**src/rtl/fsk_tx_scheduler_pkg.sv**
```systemverilog
// Shared defaults and state encoding for the FSK frame scheduler.
package fsk_pkg;

  localparam int unsigned DEF_CW_W        = 14;
  localparam int unsigned DEF_BIT_CYCLES  = 16;
  localparam int unsigned DEF_PRE_LEN     = 8;
  localparam logic [7:0]  DEF_PRE_PATTERN = 8'b01111110;
  localparam int unsigned DEF_GAP_BITS    = 2;

  typedef enum logic [2:0] {
    IDLE,
    PRE,
    CHID,
    DATA,
    GAP
  } state_t;

  function automatic int unsigned max3(input int unsigned a, input int unsigned b,
                                       input int unsigned c);
    int unsigned m;
    m = (a > b) ? a : b;
    return (m > c) ? m : c;
  endfunction

endpackage

```
**src/rtl/fsk_tx_scheduler_rr_arb2.sv**
```systemverilog
// Two-requester round-robin arbiter; pointer moves to the loser on an accepted grant.
module fsk_rr_arb2 (
  input  logic       i_clk,
  input  logic       i_reset,
  input  logic       i_en,
  input  logic [1:0] i_req,
  output logic [1:0] o_gnt,
  output logic       o_gnt_chan
);

  logic r_ptr;
  logic w_win;

  always_comb begin
    o_gnt = '0;
    w_win = i_req[r_ptr] ? r_ptr : ~r_ptr;
    if (i_en && (|i_req)) begin
      o_gnt[w_win] = 1'b1;
    end
    o_gnt_chan = w_win;
  end

  // A grant always coincides with the requester's valid, so it is the transfer.
  always_ff @(posedge i_clk) begin
    if (i_reset) begin
      r_ptr <= 1'b0;
    end else if (|o_gnt) begin
      r_ptr <= ~w_win;
    end
  end

endmodule

```
**src/rtl/fsk_tx_scheduler.sv**
```systemverilog
// Frame scheduler: arbitrates two codeword sources and serialises preamble, channel ID, data and gap.
module fsk_tx_scheduler
  import fsk_pkg::*;
#(
  parameter int unsigned         CW_W        = DEF_CW_W,
  parameter int unsigned         BIT_CYCLES  = DEF_BIT_CYCLES,
  parameter int unsigned         PRE_LEN     = DEF_PRE_LEN,
  parameter logic [PRE_LEN-1:0]  PRE_PATTERN = DEF_PRE_PATTERN,
  parameter int unsigned         GAP_BITS    = DEF_GAP_BITS
) (
  input  logic            clk2,
  input  logic            reset,
  input  logic            en,
  input  logic [CW_W-1:0] cw0,
  input  logic            cw0_valid,
  output logic            cw0_ready,
  input  logic [CW_W-1:0] cw1,
  input  logic            cw1_valid,
  output logic            cw1_ready,
  output logic            tx_bit,
  output logic            tx_active,
  output logic            bit_strobe,
  output logic            tx_chan,
  output logic            frame_done,
  output logic            busy
);

  localparam int unsigned CYC_W = $clog2(BIT_CYCLES);
  localparam int unsigned IDX_W = $clog2(max3(PRE_LEN, CW_W, GAP_BITS));

  state_t             r_state, w_state_nxt;
  logic [CYC_W-1:0]   r_cyc, w_cyc_nxt;
  logic [IDX_W-1:0]   r_idx, w_idx_nxt;
  logic [CW_W-1:0]    r_cw;
  logic               r_chan;
  logic               r_tx_bit, r_tx_active, r_bit_strobe;
  logic [1:0]         w_gnt;
  logic               w_gnt_chan;
  logic               w_xfer;
  logic               w_bit_end;
  logic               w_tx_bit_nxt;
  logic [PRE_LEN-1:0] w_pre_sh;
  logic [CW_W-1:0]    w_cw_sh;

  fsk_rr_arb2 u_arb (
    .i_clk      (clk2),
    .i_reset    (reset),
    .i_en       (en && (r_state == IDLE)),
    .i_req      ({cw1_valid, cw0_valid}),
    .o_gnt      (w_gnt),
    .o_gnt_chan (w_gnt_chan)
  );

  assign w_xfer    = |w_gnt;
  assign cw0_ready = w_gnt[0];
  assign cw1_ready = w_gnt[1];
  assign w_bit_end = (r_cyc == CYC_W'(BIT_CYCLES - 1));

  always_comb begin
    w_state_nxt = r_state;
    w_idx_nxt   = r_idx;
    w_cyc_nxt   = '0;
    if (r_state != IDLE) begin
      w_cyc_nxt = w_bit_end ? '0 : r_cyc + 1'b1;
    end
    unique case (r_state)
      IDLE: if (w_xfer) begin
        w_state_nxt = PRE;
        w_idx_nxt   = '0;
      end
      PRE: if (w_bit_end) begin
        if (r_idx == IDX_W'(PRE_LEN - 1)) begin
          w_state_nxt = CHID;
          w_idx_nxt   = '0;
        end else begin
          w_idx_nxt = r_idx + 1'b1;
        end
      end
      CHID: if (w_bit_end) begin
        w_state_nxt = DATA;
        w_idx_nxt   = '0;
      end
      DATA: if (w_bit_end) begin
        if (r_idx == IDX_W'(CW_W - 1)) begin
          w_state_nxt = GAP;
          w_idx_nxt   = '0;
        end else begin
          w_idx_nxt = r_idx + 1'b1;
        end
      end
      GAP: if (w_bit_end) begin
        if (r_idx == IDX_W'(GAP_BITS - 1)) begin
          w_state_nxt = IDLE;
          w_idx_nxt   = '0;
        end else begin
          w_idx_nxt = r_idx + 1'b1;
        end
      end
      default: w_state_nxt = IDLE;
    endcase
  end

  // Outputs are registered from next-state values so they line up with the bit they describe.
  always_comb begin
    w_pre_sh     = PRE_PATTERN << w_idx_nxt;
    w_cw_sh      = r_cw >> w_idx_nxt;
    w_tx_bit_nxt = 1'b0;
    unique case (w_state_nxt)
      PRE:     w_tx_bit_nxt = w_pre_sh[PRE_LEN-1];
      CHID:    w_tx_bit_nxt = r_chan;
      DATA:    w_tx_bit_nxt = w_cw_sh[0];
      default: w_tx_bit_nxt = 1'b0;
    endcase
  end

  always_ff @(posedge clk2) begin
    if (reset) begin
      r_state      <= IDLE;
      r_cyc        <= '0;
      r_idx        <= '0;
      r_cw         <= '0;
      r_chan       <= 1'b0;
      r_tx_bit     <= 1'b0;
      r_tx_active  <= 1'b0;
      r_bit_strobe <= 1'b0;
    end else begin
      r_state      <= w_state_nxt;
      r_cyc        <= w_cyc_nxt;
      r_idx        <= w_idx_nxt;
      r_tx_bit     <= w_tx_bit_nxt;
      r_tx_active  <= (w_state_nxt == PRE) || (w_state_nxt == CHID) || (w_state_nxt == DATA);
      r_bit_strobe <= (w_state_nxt != IDLE) && (w_cyc_nxt == '0);
      if (w_xfer) begin
        r_cw   <= w_gnt_chan ? cw1 : cw0;
        r_chan <= w_gnt_chan;
      end
    end
  end

  assign tx_bit     = r_tx_bit;
  assign tx_active  = r_tx_active;
  assign bit_strobe = r_bit_strobe;
  assign tx_chan    = r_chan;
  assign busy       = (r_state != IDLE);
  assign frame_done = (r_state == DATA) && w_bit_end && (r_idx == IDX_W'(CW_W - 1));

endmodule

```
**config.mk**
```make
export PLATFORM = asap7
export DESIGN_NAME = fsk_tx_scheduler
export DESIGN_NICKNAME = d
export VERILOG_FILES = /design/src/rtl/fsk_tx_scheduler_pkg.sv /design/src/rtl/fsk_tx_scheduler_rr_arb2.sv /design/src/rtl/fsk_tx_scheduler.sv
export SDC_FILE = /design/constraint.sdc
export NUM_CORES = 1
export LEC_CHECK = 0
export ABC_AREA = 1
export BUFFER_PORTS_ARGS = -buffer_cell BUFx2_ASAP7_75t_R
export CAP_MARGIN = 20
export CORE_MARGIN = 3
export CORE_UTILIZATION = 50
export CORNER = BC
export CTS_BUF_LIST = BUFx2_ASAP7_75t_R
export DETAILED_ROUTE_END_ITERATION = 10
export PLACE_DENSITY = 0.7
export SLEW_MARGIN = 25
export SYNTH_ARGS = -nofsm -noshare
export SYNTH_HDL_FRONTEND = slang
export SYNTH_HIERARCHICAL = 1
export SYNTH_MINIMUM_KEEP_SIZE = 0
export SYNTH_SLANG_ARGS = --single-unit
```
**constraint.sdc**
```tcl
# times in ps, capacitances in fF
create_clock -name clk2 -period 370 [get_ports clk2]
set_input_delay 74 -clock clk2 [delete_from_list [all_inputs] [get_ports clk2]]
set_output_delay 74 -clock clk2 [all_outputs]
set_load 3 [all_outputs]
```
==> metrics.yaml, run 1 <==
cts.hold.buffers_added: 0
dp_hpwl_um: 549
setup_viol: 0
fp-row-count: 29
die_h_um: 14.1
fmax_mhz: 3370
dp_cells: 378
ant_nets: 0
synth_top_area_share_pct: 26.4
syn_nets: 319
layout_common_cells: "BUFx2, INVx1, NOR2x1, AO21x1, AOI21x1"
syn_area_per_cell_um2: 0.116
area_growth_pct: 13.3
ys_warn_count: 33
cts_tree: "built"
skew_ps: 4.28
period_needed_ps: 297
fin_util_pct: 59.2
pre_cts_ws_ps: 62.9
register_area_um2: 8.75
p_total_uw: 312
hold_depth: 2
finalNonFillerCells: 386
drc: 0
nets: 360
cts_setup_buffers: 0
initialDrtViolationCount: 51
synthCells: 286
drive_gt1_share_pct: 28.0
reg2reg_depth: 16
worst-path-max-fanout: 8
synth_area_leaders: "DFFHQNx1, AOI21x1, AO21x1, NOR2x1, OAI21x1"
worst_r2r_startpoint: "r_state[1]$_SDFF_PP0_"
fillers: 366
yosysSeqAreaShare_pct: 26.4
post_drt_via_cell_ratio: 6.08
multi_input_area_um2: 20.7
hold_class: "register to register"
cts_num_sinks: 30
holdWs_ps: 45.6
vias: 2347
port_buffers: 40
min_from: "r_cw[12]$_SDFFE_PP0P_"
firstDrtPassIters: 4
core_area_um2: 63.4
ys_types: 28
layout_commonest_cell: "BUFx2"
crit_slowest_cell: "DFFHQNx1"
yosys.area.top_type: "DFFHQNx1"
slew_headroom_pct: 76.6
cts-buffers-inserted: 5
clk_latency_ps: 38
grt_pass1_vias: 2329
slew_violations: 0
startpoint_type: "register"
routabilityCongestion: 0.582
dieArea_um2: 200
overflow: 0
path_cells: "NAND2x2, NOR2x1, AND2x2, INVx2, AOI211x1, NOR2x2, INVx2, OAI21x1, OAI21x1, NAND2x2, AND2x4, OAI21x1, NOR2x1, NOR2x1, OAI21x1, AOI21x1"
r2r_end: "tx_bit$_SDFF_PP0_"
grt_pass1_wl_um: 1070
grt_max_degree: 30
crit_type: "register to register"
post_cts_resize_count: 0
slowest_delay_ps: 47
cellLeakagePower_nw: 21.5
hold_viol: 0
worstPathRequired_ps: 399
wl_um: 646
wl_per_cell_um: 1.67
io_pins: 41
ff2ff_setup_slack_ps: 73
place_area_um2: 37.0
die-width_um: 14.1
tightestPinTransition_ps: 74.8
p_per_area_nw_per_um2: 8320
htree_levels: 2
antennaDiodeCount: 0
clockBufferDepth: 2
syn_area_um2: 33.1
ir_worst_vdd_mv: 1.62
initial_core_util_pct: 52.2
postLayoutCellArea_um2: 37.5
synthArstFlopShare_pct: 0
cts_root_buf: "BUFx2"
ys_seq_elements: 30
grt_setup_unrepaired: "no"
clkTransAtPathRegs_ps: 21
fin_ws_ps: 73.3
cap_violations: 0
whs_endpoint: "r_cw[12]$_SDFFE_PP0P_"
ys.flop_type: "DFFHQNx1"
worst_setup_path_end_kind: "register"
outcome: "completed"
setup_tns_ps: 0
track_usage_pct: 4.14
fin_crit_sh_pct: 80.2
cp.arrival_ps: 326
cpMostUsedCell: "OAI21x1"
==> cell usage after synthesis (all sizes together) (3+ instances only) <==
| cell type | number |
|---|---|
| AOI211 | 3 |
| OA21 | 8 |
| NAND2 | 20 |
| OAI21 | 21 |
| AOI21 | 33 |
| BUF | 12 |
| AO21 | 35 |
| DFFHQN | 30 |
| AND3 | 8 |
| INV | 52 |
| NAND3 | 9 |
| AND2 | 7 |
| NOR2 | 39 |
==> power by group <==
| part | internal [mW] | switching (mW) | total [mW] |
|---|---|---|---|
| Clock | 0.0234 | 0.0442 | 0.0676 |
| Sequential | 0.136 | 0.00700 | 0.143 |
| Combinational | 0.0427 | 0.0584 | 0.101 |
==> logic make-up (layout without fill, tap and decap cells) <==
| kind of cell | after synthesis | in the layout | synth area share [%] |
|---|---|---|---|
| DFF | 30 | 30 | 26.4 |
| buffers and inverters | 64 | 106 | 11.1 |
| xor gates and xnor gates | 1 | 1 | 0.484 |
| and+or+nand+nor | 88 | 88 | 28.5 |
| AOI/OAI and AO/OA | 103 | 103 | 33.5 |
==> worst max path at each step <==
stage	from	endpoint	slack (ps)
after floorplan	r_state[1]$_SDFF_PP0_	tx_bit$_SDFF_PP0_	47
after global placement	en	tx_bit$_SDFF_PP0_	70
after detailed placement	en	tx_bit$_SDFF_PP0_	63
after CTS	r_state[1]$_SDFF_PP0_	tx_bit$_SDFF_PP0_	74
after global routing	r_state[1]$_SDFF_PP0_	tx_bit$_SDFF_PP0_	60
final	r_state[1]$_SDFF_PP0_	tx_bit$_SDFF_PP0_	73
==> worst max-delay path: cells and delay by family (launching register included) <==
kind	cells	cell delay, ps
compound gates	6	101
buf+inv	2	17
flops	1	47
simple gates	8	119
==> flip-flops by register name (all words and copies together) (netlist names) <==
signal       flops
tx_bit           1
bit_strobe       1
r_cw            14
tx_chan          1
r_state          3
tx_active        1
r_idx            4
u_arb/r_ptr      1
r_cyc            4
==> routing by layer <==
| layer | wire length, µm | track usage, % | vias to the layer above |
|---|---|---|---|
| M7 | 0 | 0 | - |
| M6 | 0 | 0 | 0 |
| M5 | 34 | 1.52 | 0 |
| M4 | 91 | 3.29 | 27 |
| M3 | 288 | 7.61 | 85 |
| M2 | 232 | 7.98 | 1231 |
| M1 | - | - | 1004 |
==> cell type report <==
type,instances,share of cell area (%)
clock buffer,6,1.17
clock inverter,2,0.311
inverter,52,6.41
multi-input combinational,192,55.1
sequential,30,23.3
tap,58,4.51
timing repair buffer,46,9.17
Note: power is estimated with default switching activity, not from simulation.
==> run 2: changes to the inputs <==
==> constraint.sdc (replaced) <==
# times in ps, capacitances in fF
create_clock -name clk2 -period 308 [get_ports clk2]
set_input_delay 61.6 -clock clk2 [delete_from_list [all_inputs] [get_ports clk2]]
set_output_delay 61.6 -clock clk2 [all_outputs]
set_load 3 [all_outputs]
==> metrics.yaml, run 2 (same netlist as run 1, synthesis figures left out) <==
initialDrtViolationCount: 61
dp_hpwl_um: 542
grt_pass1_wl_um: 1050
core_area_um2: 63.4
fmax_mhz: 3420
htree_levels: 2
clk_latency_ps: 37
dieArea_um2: 200
whs_endpoint: "r_cw[13]$_SDFFE_PP0P_"
grt_max_degree: 30
track_usage_pct: 4.09
vias: 2339
top_register: "r_cw"
p_total_uw: 374
period_needed_ps: 293
area_growth_pct: 14.1
reg2reg_depth: 16
slowest_delay_ps: 47
nets: 363
post_cts_resize_count: 0
p_per_area_nw_per_um2: 9900
cts-buffers-inserted: 5
wl_per_cell_um: 1.66
path_cells: "NAND2x2, NOR2x1, AND2x2, INVx2, AOI211x1, NOR2x2, INVx3, OAI21x1, OAI21x1, BUFx3, NAND3x1, AOI21x1, OAI21x1, AOI21x1, OAI21x1, AOI21x1"
wl_um: 645
clkTransAtPathRegs_ps: 22
outcome: "completed"
drive_gt1_share_pct: 28.7
crit_slowest_cell: "DFFHQNx1"
io_pins: 41
worst-path-max-fanout: 7
initial_core_util_pct: 52.2
largest_reg_flops: 14
worst_setup_path_end_kind: "register"
die-width_um: 14.1
hold_depth: 4
fin_crit_sh_pct: 95.0
r2r_end: "tx_bit$_SDFF_PP0_"
setup_viol: 0
startpoint_type: "register"
hold_viol: 0
slew_headroom_pct: 78.4
cts_root_buf: "BUFx2"
cts_tree: "built"
ant_nets: 0
worstPathRequired_ps: 337
port_buffers: 40
ff2ff_setup_slack_ps: 15
slew_violations: 0
cts_num_sinks: 30
overflow: 0
fp-row-count: 29
ir_worst_vdd_mv: 2.07
cp.arrival_ps: 321
holdWs_ps: 44.9
hold_class: "primary input to register"
cap_violations: 0
worst_r2r_startpoint: "r_state[1]$_SDFF_PP0_"
clockBufferDepth: 2
min_from: "cw0[13]"
grt_pass1_vias: 2266
post_drt_via_cell_ratio: 6.01
die_h_um: 14.1
tightestPinTransition_ps: 69.1
cpMostUsedCell: "OAI21x1"
layout_common_cells: "BUFx2, INVx1, NOR2x1, AO21x1, AOI21x1"
layout_commonest_cell: "BUFx2"
routabilityCongestion: 0.566
drc: 0
crit_type: "register to register"
top_regs: "r_cw: 14 flops, r_cyc: 4 flops, r_idx: 4 flops"
cellLeakagePower_nw: 21.9
antennaDiodeCount: 0
cp-startpoint: "r_state[1]$_SDFF_PP0_"
skew_ps: 2.82
firstDrtPassIters: 4
run 2: cell count changes in the layout (fill, tap and decap cells not counted):
cell,change
INVx2,-1
BUFx3,+3
INVx3,+1
run 2: worst max-delay path by stage:
stage / endpoint / slack (ps) / cells after the start
floorplan: tx_bit$_SDFF_PP0_ / -12 / 17
global placement: tx_bit$_SDFF_PP0_ / 19 / 15
detailed placement: tx_bit$_SDFF_PP0_ / 13 / 16
CTS: tx_bit$_SDFF_PP0_ / 12 / 16
global route: tx_bit$_SDFF_PP0_ / -0.8 / 16
finish: tx_bit$_SDFF_PP0_ / 15 / 16
run 2: routing by layer:
metal,track usage [%],vias to the layer above,wire length (µm)
M4,3.15,37,99
M3,7.35,93,281
M6,0,0,0
M2,8.01,1199,229
M7,0,-,0
M1,-,1010,-
M5,1.64,0,35
run 2: layout make-up:
type,instances,area (µm²)
Clock buffer,6,0.437
Clock inverter,2,0.117
Fill cell,372,25.6
Inverter,52,2.42
Multi-Input combinational cell,192,20.7
Sequential cell,30,8.75
Tap cell,58,1.69
Timing Repair Buffer,49,3.70
run 2: critical path, delay by kind of cell, from the launching register on:
family,cells,cell delay [ps]
buf+inv,3,39
compound gates,8,117
flops,1,47
simple gates,5,78
run 2: repair_timing:
item / 4_1_cts / 5_1_grt
hold buffers: 0 / 0
setup buffers: 0 / 3
endpoints found under the setup margin: 0 / 1
run 2: stage by stage:
| step | cell area [µm²] | setup TNS, ps | setup slack (ps) | utilization [%] | instances |
|---|---|---|---|---|---|
| floorplan | 33.1 | -12.0 | -12.0 | - | 286 |
| global placement | 37.0 | 0 | 18.9 | 58.3 | 378 |
| detailed placement | 37.0 | 0 | 12.6 | 58.3 | 378 |
| global route | 37.8 | -0.789 | -0.789 | 59.6 | 389 |
| CTS | 37.5 | 0 | 12.3 | 59.2 | 386 |
| finish | 37.8 | 0 | 15.5 | 59.6 | 389 |
run 2: report_power, final:
part           total [mW]  internal [mW]  switching (mW)
clock network      0.0806         0.0281          0.0525
registers           0.172          0.164         0.00842
logic               0.122         0.0513          0.0701
total               0.374          0.243           0.131
